--- src/rtl/event_fifo_arbiter_pkg.sv ---
// Shared types and constants for the event FIFO arbiter and its round-robin picker.
package event_fifo_arbiter_pkg;

  localparam int DEFAULT_DATA_W  = 128;
  localparam int DEFAULT_NUM_SRC = 4;

  typedef enum logic [1:0] {
    IDLE    = 2'd0,
    READ    = 2'd1,
    CAPTURE = 2'd2,
    HOLD    = 2'd3
  } arb_state_e;

  // Smallest source-index width able to name every source (never below 1).
  function automatic int src_w_for(input int num_src);
    return (num_src <= 2) ? 1 : $clog2(num_src);
  endfunction

endpackage

--- src/rtl/event_fifo_arbiter_rr_pick.sv ---
// Combinational round-robin first-one finder: returns the first requesting index
// at or after i_ptr, wrapping modulo N.
module event_fifo_arbiter_rr_pick
  import event_fifo_arbiter_pkg::*;
#(
  parameter int N     = DEFAULT_NUM_SRC,
  parameter int IDX_W = src_w_for(N)
) (
  input  logic [N-1:0]     i_req,
  input  logic [IDX_W-1:0] i_ptr,
  output logic [IDX_W-1:0] o_grant,
  output logic             o_any_req
);

  logic [N-1:0] w_rot;
  int           w_offset;
  int           w_sum;

  // Rotating the doubled request vector puts index i_ptr at bit 0.
  assign w_rot     = N'({i_req, i_req} >> i_ptr);
  assign o_any_req = |i_req;

  // NOTE: every always_comb output gets a default first so no path leaves it
  // unassigned, which is what would otherwise infer a latch.
  always_comb begin
    w_offset = 0;
    for (int k = N - 1; k >= 0; k--) begin
      if (w_rot[k]) w_offset = k;
    end
    w_sum = int'(i_ptr) + w_offset;
    if (w_sum >= N) w_sum = w_sum - N;
    o_grant = IDX_W'(w_sum);
  end

endmodule

--- src/rtl/event_fifo_arbiter.sv ---
// Round-robin drain of several non-FWFT event FIFOs into one registered,
// source-tagged valid/ready stream with bounded per-source bursts.
module event_fifo_arbiter
  import event_fifo_arbiter_pkg::*;
#(
  parameter int NUM_SRC   = DEFAULT_NUM_SRC,
  parameter int DATA_W    = DEFAULT_DATA_W,
  parameter int SRC_W     = 3,
  parameter int MAX_BURST = 4
) (
  input  logic                      CLK,
  input  logic                      RESET,
  input  logic [NUM_SRC-1:0]        SRC_EMPTY,
  input  logic [NUM_SRC*DATA_W-1:0] SRC_DATA,
  output logic [NUM_SRC-1:0]        SRC_READ,
  output logic [DATA_W-1:0]         OUT_DATA,
  output logic [SRC_W-1:0]          OUT_SRC,
  output logic                      OUT_VALID,
  input  logic                      OUT_READY,
  output logic                      BUSY,
  output logic [31:0]               WORD_COUNT
);

  arb_state_e         r_state;
  arb_state_e         w_next_state;
  logic [SRC_W-1:0]   r_ptr;
  logic [SRC_W-1:0]   r_grant;
  logic [7:0]         r_burst_cnt;
  logic [DATA_W-1:0]  r_out_data;
  logic [SRC_W-1:0]   r_out_src;
  logic               r_out_valid;
  logic [31:0]        r_word_count;

  logic [SRC_W-1:0]   w_pick;
  logic               w_any_req;
  logic [NUM_SRC-1:0] w_grant_oh;
  logic               w_grant_empty;
  logic [DATA_W-1:0]  w_sel_data;
  logic [SRC_W-1:0]   w_next_ptr;
  logic               w_burst_more;
  logic               w_burst_go;

  event_fifo_arbiter_rr_pick #(
    .N     (NUM_SRC),
    .IDX_W (SRC_W)
  ) u_rr_pick (
    .i_req     (~SRC_EMPTY),
    .i_ptr     (r_ptr),
    .o_grant   (w_pick),
    .o_any_req (w_any_req)
  );

  assign w_grant_oh    = NUM_SRC'(1) << r_grant;
  assign w_grant_empty = |(SRC_EMPTY & w_grant_oh);
  assign w_next_ptr    = (r_grant == SRC_W'(NUM_SRC - 1)) ? '0 : r_grant + SRC_W'(1);
  assign w_burst_more  = ({1'b0, r_burst_cnt} + 9'd1) < 9'(MAX_BURST);
  assign w_burst_go    = w_burst_more && !w_grant_empty;

  always_comb begin
    w_sel_data = '0;
    for (int i = 0; i < NUM_SRC; i++) begin
      if (w_grant_oh[i]) w_sel_data = SRC_DATA[i*DATA_W +: DATA_W];
    end
  end

  // A read is only issued against a source that is still non-empty.
  assign SRC_READ   = (r_state == READ && !w_grant_empty) ? w_grant_oh : '0;
  assign OUT_DATA   = r_out_data;
  assign OUT_SRC    = r_out_src;
  assign OUT_VALID  = r_out_valid;
  assign BUSY       = (r_state != IDLE);
  assign WORD_COUNT = r_word_count;

  // NOTE: sequential state uses non-blocking assignments so every register
  // samples pre-edge values, independent of process ordering.
  always_ff @(posedge CLK or posedge RESET) begin
    if (RESET) r_state <= IDLE;
    else       r_state <= w_next_state;
  end

  always_comb begin
    w_next_state = r_state;
    case (r_state)
      IDLE:    if (w_any_req) w_next_state = READ;
      READ:    w_next_state = w_grant_empty ? IDLE : CAPTURE;
      CAPTURE: w_next_state = HOLD;
      HOLD:    if (OUT_READY) w_next_state = w_burst_go ? READ : IDLE;
      default: w_next_state = IDLE;
    endcase
  end

  always_ff @(posedge CLK or posedge RESET) begin
    if (RESET) begin
      r_ptr        <= '0;
      r_grant      <= '0;
      r_burst_cnt  <= '0;
      r_out_data   <= '0;
      r_out_src    <= '0;
      r_out_valid  <= 1'b0;
      r_word_count <= '0;
    end else begin
      case (r_state)
        IDLE: begin
          if (w_any_req) begin
            r_grant     <= w_pick;
            r_burst_cnt <= '0;
          end
        end
        READ: begin
          if (w_grant_empty) r_ptr <= w_next_ptr;
        end
        CAPTURE: begin
          r_out_data  <= w_sel_data;
          r_out_src   <= r_grant;
          r_out_valid <= 1'b1;
        end
        HOLD: begin
          // Source emptiness is only consulted here, at the burst-continue decision.
          if (OUT_READY) begin
            r_out_valid  <= 1'b0;
            r_word_count <= r_word_count + 32'd1;
            r_burst_cnt  <= r_burst_cnt + 8'd1;
            if (!w_burst_go) r_ptr <= w_next_ptr;
          end
        end
        default: ;
      endcase
    end
  end

endmodule

--- config.mk ---
export PLATFORM = asap7
export DESIGN_NAME = event_fifo_arbiter
export DESIGN_NICKNAME = d
export VERILOG_FILES = /design/src/rtl/event_fifo_arbiter_pkg.sv /design/src/rtl/event_fifo_arbiter_rr_pick.sv /design/src/rtl/event_fifo_arbiter.sv
export SDC_FILE = /design/constraint.sdc
export NUM_CORES = 1
export LEC_CHECK = 0
export BUFFER_PORTS_ARGS = -buffer_cell BUFx4_ASAP7_75t_R
export CAP_MARGIN = 20
export CORE_MARGIN = 1
export CORE_UTILIZATION = 35
export CORNER = BC
export DETAILED_ROUTE_END_ITERATION = 16
export SLEW_MARGIN = 15
export SYNTH_ARGS = -nofsm -noshare
export SYNTH_HDL_FRONTEND = slang
export SYNTH_SLANG_ARGS = --single-unit
export TNS_END_PERCENT = 5
--- constraint.sdc ---
# times in ps, capacitances in fF
create_clock -name CLK -period 985 [get_ports CLK]
set_clock_uncertainty 20 [all_clocks]
set_input_delay 246.25 -clock CLK [delete_from_list [all_inputs] [get_ports CLK]]
set_output_delay 246.25 -clock CLK [all_outputs]
set_load 2 [all_outputs]
--- asap7_excerpts/config.mk ---
# Excerpt of asap7/config.mk
# A value set with ?= is a default, which the design's own settings replace.
export DONT_USE_CELLS          = *x1p*_ASAP7* *xp*_ASAP7*
export DONT_USE_CELLS          += SDF* ICG*
export PLACE_DENSITY ?= 0.60
export MIN_ROUTING_LAYER       ?= M2
export MIN_CLK_ROUTING_LAYER   ?= M4
export MAX_ROUTING_LAYER       ?= M7
--- asap7_excerpts/tech.lef ---
# Excerpt of asap7/lef/asap7_tech_1x_201209.lef
LAYER M2
  TYPE ROUTING ;
  DIRECTION HORIZONTAL ;
  WIDTH 0.018 ;
  PITCH 0.045 0.036 ;
END M2
LAYER M3
  TYPE ROUTING ;
  DIRECTION VERTICAL ;
  PITCH 0.036 ;
  WIDTH 0.018 ;
END M3
LAYER M4
  TYPE ROUTING ;
  DIRECTION HORIZONTAL ;
  PITCH 0.048 ;
  WIDTH 0.024 ;
END M4
LAYER M5
  TYPE ROUTING ;
  DIRECTION VERTICAL ;
  PITCH 0.048 ;
  WIDTH 0.024 ;
END M5
LAYER M6
  TYPE ROUTING ;
  DIRECTION HORIZONTAL ;
  PITCH 0.064 ;
  WIDTH 0.032 ;
END M6
LAYER M7
  TYPE ROUTING ;
  DIRECTION VERTICAL ;
  PITCH 0.064 ;
  WIDTH 0.032 ;
  TYPE ROUTING ;
  DIRECTION VERTICAL ;
END M7
# Excerpt of asap7/lef/asap7sc7p5t_28_R_1x_220121a.lef
SITE asap7sc7p5t
  CLASS CORE ;
  SIZE 0.054 BY 0.270 ;
END asap7sc7p5t
--- asap7_excerpts/setRC.tcl ---
# Excerpt of asap7/setRC.tcl
# Resistance in kohm and capacitance in fF, per um of wire. Final timing uses extracted values instead.
set_layer_rc -layer M2 -resistance 4.62311E-02 -capacitance 1.84542E-01
set_layer_rc -layer M3 -resistance 3.63251E-02 -capacitance 1.53955E-01
set_layer_rc -layer M4 -resistance 2.03083E-02 -capacitance 1.89434E-01
set_layer_rc -layer M5 -resistance 1.93005E-02 -capacitance 1.71593E-01
set_layer_rc -layer M6 -resistance 1.18619E-02 -capacitance 1.76146E-01
set_layer_rc -layer M7 -resistance 1.25311E-02 -capacitance 1.47030E-01
set_wire_rc -signal -resistance 3.23151E-02 -capacitance 1.73323E-01
set_wire_rc -clock -resistance 5.13971E-02 -capacitance 1.44549E-01
--- asap7_excerpts/cells.lib ---
/* Excerpt of the cell library that the flow read, with its values unchanged. It holds, for a
   selection of cell families, the type with the most instances after synthesis (run 1). Some cells
   of the worst setup path after layout (run 1) are included. Delay tables are given for some arcs
   of that path. The other tables are samples, cut to their first index points. All files have the
   units and conditions of the first. Other cells, attributes and tables are omitted. */
/* asap7/lib/NLDM/asap7sc7p5t_AO_RVT_FF_nldm_211120.lib.gz */
library (asap7sc7p5t_AO_RVT_FF_nldm_211120) {
  delay_model : table_lookup;
  capacitive_load_unit (1,ff);
  leakage_power_unit : "1pW";
  time_unit : "1ps";
  voltage_unit : "1V";
  input_threshold_pct_fall : 50;
  input_threshold_pct_rise : 50;
  nom_temperature : 0;
  nom_voltage : 0.77;
  output_threshold_pct_fall : 50;
  output_threshold_pct_rise : 50;
  slew_lower_threshold_pct_fall : 10;
  slew_lower_threshold_pct_rise : 10;
  slew_upper_threshold_pct_fall : 90;
  slew_upper_threshold_pct_rise : 90;
  operating_conditions (PVT_0P77V_0C) {
    process : 1;
    temperature : 0;
    voltage : 0.77;
  }
  power_lut_template (power_template_7x7_x1) {
    variable_1 : input_transition_time;
    variable_2 : total_output_net_capacitance;
  }
  cell (AO21x1_ASAP7_75t_R) {
    area : 0.08748;
    leakage_power () {
      value : 82.0151;
    }
    pin (Y) {
      direction : output;
      function : "(A1 * A2) + (B)";
      max_capacitance : 46.08;
      internal_power () {
        related_pin : "B";
        when : "(!A1 * !A2)";
        rise_power (power_template_7x7_x1) {
          index_1 ("5, 10");
          index_2 ("0.72, 1.44, 2.88");
          values ( \
            "0.124563, 0.130423, 0.135505", \
            "0.118582, 0.123404, 0.128664" \
          );
        }
      }
    }
    pin (A1) {
      direction : input;
      capacitance : 0.620008;
      rise_capacitance : 0.620008;
      fall_capacitance : 0.611597;
    }
    pin (A2) {
      direction : input;
      capacitance : 0.634173;
      rise_capacitance : 0.634173;
      fall_capacitance : 0.634001;
    }
    pin (B) {
      direction : input;
      capacitance : 0.634463;
      rise_capacitance : 0.626818;
      fall_capacitance : 0.634463;
    }
  }
}
/* asap7/lib/NLDM/asap7sc7p5t_INVBUF_RVT_FF_nldm_220122.lib.gz */
library (asap7sc7p5t_INVBUF_RVT_FF_nldm_211120) {
  lu_table_template (delay_template_7x7_x1) {
    variable_1 : input_net_transition;
    variable_2 : total_output_net_capacitance;
  }
  cell (BUFx16f_ASAP7_75t_R) {
    area : 0.32076;
    pin (Y) {
      direction : output;
      function : "A";
      max_capacitance : 737.28;
      timing () {
        related_pin : "A";
        timing_sense : positive_unate;
        timing_type : combinational;
        cell_fall (delay_template_7x7_x1) {
          index_1 ("5, 10, 20, 40, 80, 160, 320");
          index_2 ("11.52, 23.04, 46.08, 92.16, 184.32, 368.64, 737.28");
          values ( \
            "15.4053, 17.999, 22.4771, 30.6603, 46.48, 77.8722, 140.54", \
            "17.0879, 19.6877, 24.1562, 32.3542, 48.1781, 79.5709, 142.238", \
            "20.2969, 22.8944, 27.3679, 35.5631, 51.3847, 82.7892, 145.46", \
            "25.4701, 28.1617, 32.7089, 40.966, 56.8018, 88.1739, 150.842", \
            "32.6718, 35.5343, 40.2297, 48.6164, 64.4996, 96.0238, 158.592", \
            "42.729, 45.7778, 50.755, 59.3218, 75.3226, 106.664, 169.523", \
            "56.9283, 60.3808, 65.7906, 74.7823, 90.9031, 122.372, 184.651" \
          );
        }
      }
    }
    pin (A) {
      direction : input;
      capacitance : 2.5975;
      rise_capacitance : 2.59713;
      fall_capacitance : 2.5975;
    }
  }
  cell (INVx1_ASAP7_75t_R) {
    area : 0.04374;
    leakage_power () {
      value : 32.6162;
    }
    pin (Y) {
      direction : output;
      function : "!A";
      max_capacitance : 46.08;
    }
    pin (A) {
      direction : input;
      capacitance : 0.683716;
      rise_capacitance : 0.683678;
      fall_capacitance : 0.683716;
    }
  }
}
/* asap7/lib/NLDM/asap7sc7p5t_SIMPLE_RVT_FF_nldm_211120.lib.gz */
library (asap7sc7p5t_SIMPLE_RVT_FF_nldm_250407) {
  lu_table_template (delay_template_7x7) {
    variable_1 : input_net_transition;
    variable_2 : total_output_net_capacitance;
  }
  cell (AND2x2_ASAP7_75t_R) {
    area : 0.08748;
    cell_leakage_power : 91.3895;
    leakage_power () {
      value : 91.3895;
    }
    pin (Y) {
      direction : output;
      function : "(A * B)";
      max_capacitance : 92.16;
      timing () {
        related_pin : "B";
        timing_sense : positive_unate;
        timing_type : combinational;
        cell_fall (delay_template_7x7) {
          index_1 ("5, 10, 20, 40, 80, 160, 320");
          index_2 ("1.44, 2.88, 5.76, 11.52, 23.04, 46.08, 92.16");
          values ( \
            "13.9294, 16.1726, 19.993, 26.9498, 40.448, 67.2566, 120.767", \
            "15.5715, 17.8149, 21.6388, 28.6146, 42.1023, 68.8939, 122.448", \
            "18.7696, 20.9977, 24.8384, 31.8057, 45.2973, 72.1149, 125.675", \
            "23.5796, 25.9486, 29.8863, 36.932, 50.426, 77.243, 130.764", \
            "30.38, 32.9329, 37.0757, 44.2087, 57.7727, 84.57, 138.107", \
            "40.1348, 43.0062, 47.404, 54.7516, 68.3536, 95.1079, 148.678", \
            "54.5025, 57.6843, 62.6229, 70.5026, 84.3015, 110.899, 164.382" \
          );
        }
      }
    }
    pin (A) {
      direction : input;
      capacitance : 0.565527;
      rise_capacitance : 0.565527;
      fall_capacitance : 0.554236;
    }
    pin (B) {
      direction : input;
      capacitance : 0.577011;
      rise_capacitance : 0.576139;
      fall_capacitance : 0.577011;
    }
  }
}
/* asap7/lib/NLDM/asap7sc7p5t_SEQ_RVT_FF_nldm_220123.lib */
library (asap7sc7p5t_SEQ_RVT_FF_nldm_220123) {
  lu_table_template (delay_template_7x7) {
    variable_1 : input_net_transition;
    variable_2 : total_output_net_capacitance;
  }
  power_lut_template (passive_power_template_7x1) {
    variable_1 : input_transition_time;
  }
  cell (DFFASRHQNx1_ASAP7_75t_R) {
    area : 0.37908;
    leakage_power () {
      value : 190.671;
    }
    pin (QN) {
      direction : output;
      function : "IQN";
      max_capacitance : 46.08;
      timing () {
        related_pin : "CLK";
        timing_sense : non_unate;
        timing_type : rising_edge;
        cell_fall (delay_template_7x7) {
          index_1 ("5, 10, 20, 40, 80, 160, 320");
          index_2 ("0.72, 1.44, 2.88, 5.76, 11.52, 23.04, 46.08");
          values ( \
            "36.5224, 40.4407, 46.7566, 56.3899, 71.9257, 99.6584, 153.253", \
            "38.0546, 41.9779, 48.2945, 57.9249, 73.4601, 101.169, 154.744", \
            "40.8568, 44.7739, 51.0991, 60.73, 76.2625, 103.966, 157.508", \
            "45.0069, 48.9207, 55.2367, 64.8754, 80.4174, 108.155, 161.747", \
            "50.5199, 54.4289, 60.7485, 70.3828, 85.9414, 113.695, 167.257", \
            "57.7569, 61.6462, 67.9493, 77.5765, 93.1119, 120.851, 174.49", \
            "66.8251, 70.6945, 76.9778, 86.5942, 102.135, 129.85, 183.41" \
          );
        }
      }
    }
    pin (CLK) {
      direction : input;
      capacitance : 0.503152;
      rise_capacitance : 0.503152;
      fall_capacitance : 0.502958;
      internal_power () {
        when : "(!D * !RESETN * !SETN * !QN)";
        rise_power (passive_power_template_7x1) {
          index_1 ("5, 10");
          values ( \
            "0.3345, 0.32966" \
          );
        }
      }
    }
    pin (D) {
      direction : input;
      capacitance : 0.623429;
      rise_capacitance : 0.623429;
      fall_capacitance : 0.620511;
    }
    pin (RESETN) {
      direction : input;
      capacitance : 0.802909;
      rise_capacitance : 0.802909;
      fall_capacitance : 0.800303;
    }
    pin (SETN) {
      direction : input;
      capacitance : 1.16446;
      rise_capacitance : 1.16211;
      fall_capacitance : 1.16446;
    }
    ff (IQN,IQNN) {
      clear : "!SETN";
      clocked_on : "CLK";
      next_state : "!D";
      preset : "!RESETN";
    }
  }
}
# Word-level counts from Yosys, hierarchy flattened

Cells that the tools add are included.

$add $sub $neg: 6
$lt $le $gt $ge: 2
Eq/ne operators: 8
Shift operators: 2
Mux-type cells: 25
Bitwise gates (word level): 2
Reduce and logical (&&, ||, !) cells: 16

Operator list:

| cell                    | number |
|---|---|
| $mux W128               | 4 |
| $add A32 B1 Y32 const B | 1 |
| $mux W8                 | 2 |
| $pmux W8 S2             | 1 |
| $mux W3                 | 5 |
| $mux W2                 | 7 |
| $add A8 B1 Y9 const B   | 1 |
| $lt A9 B3 Y1 const B    | 1 |
| $add A8 B1 Y8 const B   | 1 |
| $pmux W2 S4             | 1 |
| $reduce_and A2 Y1       | 4 |
| $reduce_bool A2 Y1      | 4 |
| $reduce_or A4 Y1        | 2 |
| $shr A8 B3 Y4           | 1 |
| $ne A2 B2 Y1 const B    | 3 |
| $pmux W3 S2             | 1 |
| $add A3 B2 Y4           | 1 |
| $and A4 B4 Y4           | 1 |
| $eq A2 B2 Y1 const B    | 2 |
| $ge A4 B3 Y1 const B    | 1 |
| $mux W4                 | 1 |
| $not A4 Y4              | 1 |
| $reduce_and A4 Y1       | 1 |
| $shl A1 B3 Y4 const A   | 1 |
| 11 further kinds        | 13 |

Register bits after elaboration: 180
Output and inout port bits: 169
Logic and storage cells: 69

# Logic depth before layout (Yosys ltp)

Gate-level depths: netlist (run 1).

Word-level depth: 9
Gate-level depth with buffers: 7
Mapped depth without buffers: 6

# Hierarchy

A second synthesis (run 1) with hierarchy kept.

Cell total of the unflattened synthesis: 1312
Area total of the unflattened synthesis: 175.966 µm²

Modules (own cells, without submodules):

| module                     | instances | cells each | area an instance (µm²) |
|---|---|---|---|
| event_fifo_arbiter         | 1         | 1279       | 172.875 |
| event_fifo_arbiter_rr_pick | 1         | 33         | 3.091 |

# Worst setup path after synthesis (run 1)

No wires, ideal clock.

Path type: in2out
From: input SRC_EMPTY[0]
To: output SRC_READ[0]
Data arrival time: 343.8 ps
Required time: 718.8 ps
Path slack: 375.0 ps
Stages on the path: 5
Cells stage by stage: BUFx2 NAND2x1 OA211x2 OA211x2 AND2x2

Word-level cells in the longest chain between the ends: 5

RTL lines:

| what                | line                     | source |
|---|---|---|
| from (decl)         | event_fifo_arbiter.sv:13 | `input logic [NUM_SRC-1:0] SRC_EMPTY,` |
| $and A4 B4 Y4       | event_fifo_arbiter.sv:54 | `assign w_grant_empty = \|(SRC_EMPTY & w_grant_oh);` |
| $reduce_or A4 Y1    | event_fifo_arbiter.sv:54 |  |
| $logic_not A1 Y1    | event_fifo_arbiter.sv:67 | `assign SRC_READ = (r_state == READ && !w_grant_empty) ? w_grant_oh : '0;` |
| $logic_and A1 B1 Y1 | event_fifo_arbiter.sv:67 |  |
| $mux W4             | event_fifo_arbiter.sv:67 |  |
| to (decl)           | event_fifo_arbiter.sv:15 | `output logic [NUM_SRC-1:0] SRC_READ,` |

No other way between the ends.

# Worst setup path after layout (run 1)

From: register r_grant[1]
To: output SRC_READ[0]

Word-level cells in the longest chain between the ends: 6

RTL lines:

| what                   | line                      | source |
|---|---|---|
| from (decl)            | event_fifo_arbiter.sv:27  | `logic [SRC_W-1:0] r_grant;` |
| from (signal assigned) | event_fifo_arbiter.sv:105 | `r_grant <= w_pick;` |
| $shl A1 B3 Y4 (*)      | event_fifo_arbiter.sv:53  | `assign w_grant_oh = NUM_SRC'(1) << r_grant;` |
| $and A4 B4 Y4          | event_fifo_arbiter.sv:54  |  |
| $reduce_or A4 Y1       | event_fifo_arbiter.sv:54  |  |
| $logic_not A1 Y1       | event_fifo_arbiter.sv:67  |  |
| $logic_and A1 B1 Y1    | event_fifo_arbiter.sv:67  |  |
| $mux W4 (*)            | event_fifo_arbiter.sv:67  |  |

Every way passes the cells marked *; elsewhere a longest branch is shown, timed or not.

# Cells and area after synthesis (run 1), for the excerpt's cell types

Instances and area:

| cell                          | number | area of all instances (µm²) |
|---|---|---|
| AO21x1                        | 264    | 23.095 |
| DFFASRHQNx1                   | 178    | 67.476 |
| INVx1                         | 175    | 7.654 |
| AND2x2                        | 143    | 12.510 |
| types not in the excerpt (28) | 512    | 58.612 |
| total                         | 1272   | 169.347 |

# Cell delays on the worst setup path of the routed design (run 1)

With extracted wires. A load is pins plus wire; the timer also models wire resistance, so a delay can differ from the table's value at that load.

Path type: reg2out
Clock arrival at the launching flip-flop: 61.2 ps

Arcs:

| cell        | timing arc | edges        | wire delay to the input (ps) | slew at the input (ps) | load capacitance (fF) | cell delay (ps) |
|---|---|---|---|---|---|---|
| DFFASRHQNx1 | CLK -> QN  | rise -> fall | 0.0                          | 10.8                   | 8.42                  | 64.5 |
| BUFx6f      | A -> Y     | fall -> fall | 1.6                          | 56.5                   | 12.92                 | 27.4 |
| BUFx10      | A -> Y     | fall -> fall | 3.7                          | 20.4                   | 16.47                 | 22.4 |
| BUFx3       | A -> Y     | fall -> fall | 5.8                          | 24.0                   | 31.86                 | 33.1 |
| AND2x2      | B -> Y     | fall -> fall | 17.0                         | 80.5                   | 1.36                  | 30.3 |
| BUFx6f      | A -> Y     | fall -> fall | 0.1                          | 10.7                   | 35.86                 | 16.2 |
| BUFx16f     | A -> Y     | fall -> fall | 15.0                         | 61.5                   | 55.21                 | 29.9 |
| AND2x2      | A -> Y     | fall -> fall | 54.4                         | 173.3                  | 0.67                  | 43.1 |
| BUFx4       | A -> Y     | fall -> fall | 0.0                          | 10.3                   | 2.34                  | 20.0 |

Data arrival time: 446.0 ps
Required time: 718.7 ps
Path slack: 272.8 ps

==> flow_summary.ini, run 1 <==
[run_status]
status = finished clean

[placement]
globalplace.congestion = 0.592
post-dp-hpwl_mm = 5.04
portBuffers = 686
preCtsSetupSlack_ps = 344

[timing]
setup_slack_ps = 273
min_period_ps = 712
final.setup.tns_ps = 0
timing.hold.ws_ps = 22.8
fmax_mhz = 1400
min_period_over_period = 0.723
slew_headroom = 0.0475
tightest_slew_ps = 305
rsz0062_at_grt = false
slew_viol_final = 0
setup_violations = 0
hold_violations = 0

[die]
die-area_sq_um = 576
die_h_um = 24.0
die_w_um = 24.0
core_sq_um = 479
fp-row-count = 81
initial_core_util = 0.353
ioPinCount = 688

[finish]
syn2layout_area_growth_pct = 50.0
fin_util = 0.530
drive_gt1_frac = 0.515
final_nets = 2580
antenna_cells = 0

[power]
powerDensity_nw_per_um2 = 8210
finalPower_uw = 2080
max-vdd-ir-drop_mv = 3.27
power_leakage_uw = 0.140

[global_routing]
grt_use_m3 = 0.224
grtUsagem4 = 0.0865
grt.total_usage = 0.131
grt-busiest-layer = M2
grt_use_m2 = 0.264
grt_pass1_wl_mm = 9.32
grt_max_degree = 147
grt-ovfl-total = 0
grt_pass1_vias = 15100

[worst_setup_path]
r2r_slack_ps = 547
path_max_fanout = 71
critPathArrivalTime_ps = 446
required_ps = 719
worstSetupPathType = reg -> out
startpoint_type = flop
r2r-start = r_state[1]$_DFFE_PP0P_
worstReg2RegEnd = OUT_SRC[1]$_DFFE_PP0P_
rr_worst_depth = 5
end_kind = output pin

[routing]
routed-via-count = 16100
vias_per_cell = 7.20
wl_mm = 6.39
firstDrtPassIters = 4
drt_iter0_drc = 471
routedWlPerCell_um = 2.86
drc = 0
drtAntennaViolNets = 0

[synthesis]
synthCells = 1272
syn_area_sq_um = 169
synth_comb_area_leader = compound AO/OA/AOI/OAI gates
synth_xor_area_frac = 0.0315
ys_seq_elements = 178
synth.distinct_cells = 32
synth_compound_area_frac = 0.290
synth_fa_ha_area_frac = 0
ys_seq_area_frac = 0.398
syn_avg_cell_area_sq_um = 0.133
ys_warn_count = 1
synthFlopType = DFFASRHQNx1
synth-simple-area-share = 0.187
ys_async_sr_fraction = 1.00

[hold_path]
whs_path_depth = 2
min_to = WORD_COUNT[31]$_DFFE_PP0P_
hold_class = reg -> reg
worstHoldStart = WORD_COUNT[31]$_DFFE_PP0P_

[cts]
cts_buffers = 17
ctsHtreeMaxLevel = 4
hold_buffers = 0
post_cts_resized = 0
cts.sinks = 178
clk_pin_slew_ps = 11
postCtsSetupRepairBufs = 0
cts_tree = built
clk_path_buf_depth = 2
cts-root-buf = BUFx8
clkLatencyLatePin_ps = 62

[run]
drv_cap = 0
[how the worst max path moves through the flow]
stage                           start           to  slack, ps
6_report       r_grant[1]$_DFFE_PP0P_  SRC_READ[0]        273
3_3_place_gp             SRC_EMPTY[0]  SRC_READ[3]        345
3_5_place_dp             SRC_EMPTY[0]  SRC_READ[3]        344
4_1_cts        r_grant[1]$_DFFE_PP0P_  SRC_READ[0]        309
5_1_grt        r_grant[1]$_DFFE_PP0P_  SRC_READ[0]        272
2_1_floorplan            SRC_EMPTY[0]  SRC_READ[0]        375
[power by group]
group          switching, uW  internal [uW]
sequential              95.5            405
clock                    128            177
combinational            568            711
[stage by stage]
| stage | std cells | area, sq um |
|---|---|---|
| 3_5_place_dp | 2199 | 245 |
| 2_1_floorplan | 1449 | 177 |
| 6_report | 2236 | 254 |
| 4_1_cts | 2231 | 253 |
| 3_3_place_gp | 2198 | 245 |
| 5_1_grt | 2236 | 254 |
[state kept, by name, summed over array words and instances, names as in the netlist]
register	cells
OUT_DATA	128
OUT_VALID	1
OUT_SRC	2
r_ptr	3
r_grant	2
WORD_COUNT	32
r_burst_cnt	8
r_state	2
[placed cells by master (no fill, tap or decap), drive strengths merged, types with 12 or more instances in the layout]
cell and n:
AND2 143, XNOR2 31, NAND2 13, INV 186, AO222 128, OR3 24, TIEHI 178, NOR2 137
OR4 13, OA21 12, AO21 264, DFFASRHQN 178, BUF 719
[worst max-delay path, stage by stage (launching register included)]
cell and delay (ps):
DFFASRHQNx1 64, BUFx6f 27, BUFx10 22, BUFx3 33
AND2x2 30, BUFx6f 16, BUFx16f 30, AND2x2 43
BUFx4 20
[metal layers]
metal | routed length (um) | vias to the layer above
M5 | 697 | 4
M2 | 2160 | 8440
M7 | 0 | -
M3 | 2630 | 1322
M6 | 0 | 2
M4 | 902 | 474
M1 | - | 5847
[final cells by class]
class	count	area [sq um]
clock inverters	13	1.60
well taps	162	4.72
repair buffers	700	72.6
multi-input cells	810	86.2
tie cells	179	7.83
flip-flops and latches	178	67.5
fillers	2666	226
inverters	175	7.73
clock buffers	19	5.77
[synth_stat cells (5+ instances only)]
master	number	area share
AND2x2	143	0.074
AND3x1	7	0.0036
AO21x1	264	0.14
AO222x2	128	0.13
BUFx2	105	0.045
DFFASRHQNx1	178	0.40
INVx1	175	0.045
NAND2x1	13	0.0067
NOR2x1	137	0.071
OA211x2	5	0.0034
OA21x2	12	0.0072
OAI21x1	9	0.0062
OR2x2	6	0.0031
OR3x1	20	0.010
OR4x1	10	0.0060
OR5x1	7	0.0048
XNOR2x2	28	0.027
[cell families after synthesis]
group | count (synthesis)
compound gates | 423
simple gates | 354
buf+inv | 282
flops | 178
xor+xnor | 33
other cells | 2
(Power assumes the default switching activity.)
==> run 2: changes to the inputs <==
Clock period 985 ps to 690 ps, I/O delays scaled along.
==> run 2 against run 1 <==
  * Combinational power grew 41%
  * Power up 42%
  * Global-route usage rose by 0.19 points
  * Final cell count about the same
  * Routed wire length up 0.47%
  * First-iteration DRC count decreased by 28%
  * Clock-buffer cell count up 7
  * Hold slack worse by 0.83 ps
  * Largest cell class unchanged
  * Largest power group unchanged
==> flow_summary.ini, run 2 (synthesis gave the netlist of run 1 again) <==
[cts]
ctsHtreeMaxLevel = 4
cts_tree = built
postCtsSetupRepairBufs = 0
post_cts_resized = 0
hold_buffers = 0
cts.sinks = 178
clk_pin_slew_ps = 10
cts_buffers = 17
cts-root-buf = BUFx8
clk_path_buf_depth = 2
clkLatencyLatePin_ps = 63

[die]
die-area_sq_um = 576
fp-row-count = 81
die_h_um = 24.0
core_sq_um = 479
ioPinCount = 688
die_w_um = 24.0
initial_core_util = 0.353

[global_routing]
grt_pass1_wl_mm = 9.32
grt.total_usage = 0.133
grt-ovfl-total = 0
grt_pass1_vias = 14900
grt_max_degree = 145

[routing]
firstDrtPassIters = 4
wl_mm = 6.42
drc = 0
routedWlPerCell_um = 2.87
drt_iter0_drc = 341
vias_per_cell = 7.07
drtAntennaViolNets = 0
routed-via-count = 15800

[finish]
final_cell_mix = 686 x BUFx4, 264 x AO21x1, 178 x DFFASRHQNx1, 178 x TIEHIx1, 172 x INVx1
layout_commonest_cell = BUFx4
antenna_cells = 0
syn2layout_area_growth_pct = 49.2
largest_register_ffs = 128
drive_gt1_frac = 0.514
fin_util = 0.527
final_nets = 2578

[worst_setup_path]
required_ps = 498
crit_start = SRC_EMPTY[2]
worstSetupPathType = in -> out
worst_path_max_delay_cell = OA211x2
worstSetupPathDepth = 6
path_cells = BUFx4, INVx1, OA211x2, OA211x2, AND2x2, BUFx4
end_kind = output pin
slowest_delay_ps = 29
critPathArrivalTime_ps = 297
startpoint_type = input pin
worstReg2RegEnd = OUT_DATA[112]$_DFFE_PP0P_
path_max_fanout = 5
worstSetupEndpoint = SRC_READ[2]
r2r-start = r_grant[1]$_DFFE_PP0P_
r2r_slack_ps = 259
rr_worst_depth = 5
path_buf_inv = 3
cp_top_family = compound AO/OA/AOI/OAI gates

[placement]
globalplace.congestion = 0.603
post-dp-hpwl_mm = 5.09
portBuffers = 686

[timing]
setup_violations = 0
min_period_ps = 490
hold_violations = 0
tightest_slew_ps = 260
final.setup.tns_ps = 0
min_period_over_period = 0.710
slew_headroom = 0.186
slew_viol_final = 0
rsz0062_at_grt = false
fmax_mhz = 2040
timing.hold.ws_ps = 22.0

[hold_path]
hold_class = reg -> reg
whs_path_depth = 2
worstHoldStart = WORD_COUNT[31]$_DFFE_PP0P_

[power]
powerDensity_nw_per_um2 = 11700
power_leakage_uw = 0.139
max-vdd-ir-drop_mv = 4.75

[run_status]
status = finished clean

[run]
drv_cap = 0
-- run 2: changes by cell type in the layout (fill, tap and decap cells not counted), moves of 2 or more --
cell,delta
INVx5,-2
BUFx3,+5
BUFx6f,-3
BUFx16f,-3
CKINVDCx5p33,-2
INVx4,-3
BUFx2,+2
BUFx8,+5
-- run 2: how the worst min path moves through the flow --
stage,slack [ps],to
2_1_floorplan,25,WORD_COUNT[31]$_DFFE_PP0P_
3_3_place_gp,22,WORD_COUNT[31]$_DFFE_PP0P_
3_5_place_dp,22,WORD_COUNT[31]$_DFFE_PP0P_
4_1_cts,22,WORD_COUNT[31]$_DFFE_PP0P_
5_1_grt,24,WORD_COUNT[31]$_DFFE_PP0P_
6_report,22,WORD_COUNT[31]$_DFFE_PP0P_
-- run 2: area by class of cell --
class	instances	area, sq um
flip-flops and latches	178	67.5
clock inverters	6	0.496
multi-input cells	810	86.2
clock buffers	26	6.79
fillers	2674	227
well taps	162	4.72
tie cells	179	7.83
inverters	175	7.73
repair buffers	698	71.4
-- run 2: where the power goes --
group          switching (uW)  leakage [uW]  internal (uW)
clock network             167       0.00703            281
registers                 126        0.0202            579
logic                     815         0.111            998
-- run 2: stage by stage --
step                      instances  power (uW)  setup WS [ps]  cell area, sq um
final                          2234        2970            200               253
after CTS                      2233        2970            171               252
after detailed placement       2201        2520            200               245
after floorplan                1449        2020            162               177
after global placement         2201        2510            201               245
after global routing           2234        3070            190               253
-- run 2: metal layers --
| layer | global-route usage | up-vias | wire, um |
|---|---|---|---|
| M4 | 0.0884 | 482 | 874 |
| M1 | - | 5842 | - |
| M5 | 0.0914 | 2 | 738 |
| M2 | 0.263 | 8202 | 2180 |
| M3 | 0.226 | 1261 | 2630 |
| M6 | 0 | 0 | 1 |
| M7 | 0 | - | 0 |
-- run 2: worst min-delay path: cells and delay by family (launching register included) --
family / cells / cell delay [ps]
xor gates and xnor gates: 1 / 7
buffers and inverters: 1 / 9
DFF: 1 / 37
==> run 3: changes to the inputs <==
Settings changed: ABC_AREA set to 1, PLACE_DENSITY set to 0.67.
Clock period 690 ps to 450 ps, I/O delays scaled along.
==> run 3 against run 2 <==
  * Clock power up 58%
  * First-iteration DRC count down 8.2%
  * Critical endpoint is now SRC_READ[0]
  * Combinational power up 46%
  * Routed wire length up 1.1%
  * Sequential share of layout area about the same
  * Non-clock buffer count up 4
  * Register-to-register slack worse by 140 ps
==> flow_summary.ini, run 3 <==
[routing]
drc = 0
drt_iter0_drc = 313
vias_per_cell = 7.18
m2_length_mm = 2.02
dr_wl_m3_mm = 2.79
m4_length_mm = 1.03
drtAntennaViolNets = 0
wl_mm = 6.49
firstDrtPassIters = 5
routed-via-count = 15700
routedWlPerCell_um = 2.96

[cts]
cts_tree = built
cts.sinks = 178
hold_buffers = 0
clk_path_buf_depth = 2
clk_pin_slew_ps = 11
cts_buffers = 17
post_cts_resized = 0
clkLatencyLatePin_ps = 66
postCtsSetupRepairBufs = 0
ctsHtreeMaxLevel = 4
cts-root-buf = BUFx8

[worst_setup_path]
r2r_slack_ps = 119
worst_path_max_delay_cell = DFFASRHQNx1
path_cells = INVx2, NOR2x2, AOI22x1, NAND2x1, AOI21x1, AND3x1, BUFx4
slowest_delay_ps = 60
critPathArrivalTime_ps = 252
cp_top_family = flip-flops
rr_worst_depth = 7
path_buf_inv = 2
path_max_fanout = 7
worstSetupEndpoint = SRC_READ[0]
r2r-start = r_grant[0]$_DFFE_PP0P_
worstSetupPathType = reg -> out
crit_start = r_grant[1]$_DFFE_PP0P_
worstSetupPathDepth = 7
end_kind = output pin
worstReg2RegEnd = OUT_DATA[30]$_DFFE_PP0P_
required_ps = 318
startpoint_type = flop

[synthesis]
ys_seq_elements = 178
synth.most_common_cell = AO21x1
synthTopCellsByArea = DFFASRHQNx1 40%, AO21x1 13%, AO22x1 11%
synthDominantCellAreaShare = 0.405
synthCells = 1214
syn_area_sq_um = 167
synth_common_cells = 254 x AO21x1, 188 x INVx1, 178 x DFFASRHQNx1
syn_avg_cell_area_sq_um = 0.137
ys_async_sr_fraction = 1.00
synth_top_area_cell = DFFASRHQNx1
ys_seq_area_frac = 0.405
ys_warn_count = 1
synthFlopType = DFFASRHQNx1
synth.distinct_cells = 40

[power]
max-vdd-ir-drop_mv = 7.82
power_leakage_uw = 0.136
powerDensity_nw_per_um2 = 17600

[timing]
setup_violations = 0
slew_viol_final = 0
tightest_slew_ps = 246
hold_violations = 0
final.setup.tns_ps = 0
min_period_over_period = 0.854
slew_headroom = 0.230
min_period_ps = 384
fmax_mhz = 2600
rsz0062_at_grt = false

[die]
die-area_sq_um = 568
initial_core_util = 0.355
core_sq_um = 470
die_w_um = 23.8
ioPinCount = 688
fp-row-count = 80
die_h_um = 23.8

[placement]
post-dp-hpwl_mm = 5.06
globalplace.congestion = 0.589
portBuffers = 686

[run]
drv_cap = 0

[global_routing]
grt-ovfl-total = 0
grt.total_usage = 0.134
grt_pass1_wl_mm = 9.18
grt_max_degree = 135
grt_pass1_vias = 15000

[finish]
final_nets = 2540
largest_register_ffs = 128
nFillCells = 2449
fin_util = 0.537
syn2layout_area_growth_pct = 51.3
layout_commonest_cell = BUFx4
drive_gt1_frac = 0.465
final_cell_mix = 686 x BUFx4, 254 x AO21x1, 186 x INVx1
antenna_cells = 0

[run_status]
status = finished clean

[hold_path]
hold_class = reg -> reg
## run 3: cell types whose count changed after synthesis, moves of 15 or more
| cell | delta |
|---|---|
| AND2x2 | -132 |
| AND3x1 | +15 |
| AO222x2 | -128 |
| AO22x1 | +140 |
| AOI21x1 | +16 |
| BUFx2 | -23 |
| NAND2x1 | +25 |
| NOR2x1 | -104 |
| OA22x2 | +117 |
| OR3x1 | -18 |
| XNOR2x2 | -28 |
| XOR2x2 | +25 |
## run 3: layout make-up
cell class	instances	area [sq um]	area share
sequential	178	67.5	0.267
clock buffer	27	7.09	0.0281
clock inverter	5	0.408	0.00162
tie	179	7.83	0.0310
timing repair buffer	702	72.4	0.287
tap	160	4.67	0.0185
inverter	205	9.36	0.0371
multi-input combinational	738	83.0	0.329
## run 3: logic make-up after synthesis
kind of cell | after synthesis | share of synthesized area
xor gates and xnor gates | 29 | 0.0281
buffers and inverters | 296 | 0.0977
AOI/OAI and AO/OA | 566 | 0.384
other | 2 | 0.000525
DFF | 178 | 0.405
and+or+nand+nor | 143 | 0.0850
## run 3: stage by stage
| step | hold slack [ps] | total power (uW) | worst slack, ps | instances | instance area [sq um] |
|---|---|---|---|---|---|
| after floorplan | 22.3 | 2910 | 126 | 1391 | 175 |
| after global placement | 24.2 | 3680 | 91.9 | 2159 | 244 |
| after detailed placement | 25.3 | 3710 | 92.4 | 2159 | 244 |
| after CTS | 25.9 | 4420 | 64.4 | 2191 | 251 |
| after global routing | 27.5 | 4570 | 53.4 | 2194 | 252 |
| final | 25.9 | 4430 | 65.7 | 2194 | 252 |
## run 3: worst min path at each step
stage	cells after the start	endpoint	start
floorplan	1	r_burst_cnt[1]$_DFFE_PP0P_	r_burst_cnt[1]$_DFFE_PP0P_
finish	1	WORD_COUNT[23]$_DFFE_PP0P_	WORD_COUNT[23]$_DFFE_PP0P_
global placement	1	r_burst_cnt[1]$_DFFE_PP0P_	r_burst_cnt[1]$_DFFE_PP0P_
CTS	1	r_burst_cnt[1]$_DFFE_PP0P_	r_burst_cnt[1]$_DFFE_PP0P_
detailed placement	1	r_burst_cnt[1]$_DFFE_PP0P_	r_burst_cnt[1]$_DFFE_PP0P_
global route	1	r_burst_cnt[1]$_DFFE_PP0P_	r_burst_cnt[1]$_DFFE_PP0P_
## run 3: report_power, final
part | switching, uW | internal [uW] | total (uW) | leakage, uW
combinational | 1240 | 1410 | 2650 | 0.108
sequential | 116 | 956 | 1070 | 0.0210
clock | 258 | 451 | 709 | 0.00727
## run 3: metal layers
| metal | track usage | share of wire |
|---|---|---|
| M5 | 0.0793 | 0.10 |
| M2 | 0.253 | 0.31 |
| M4 | 0.0920 | 0.16 |
| M3 | 0.244 | 0.43 |
| M6 | 0 | 0 |
| M7 | 0 | 0 |
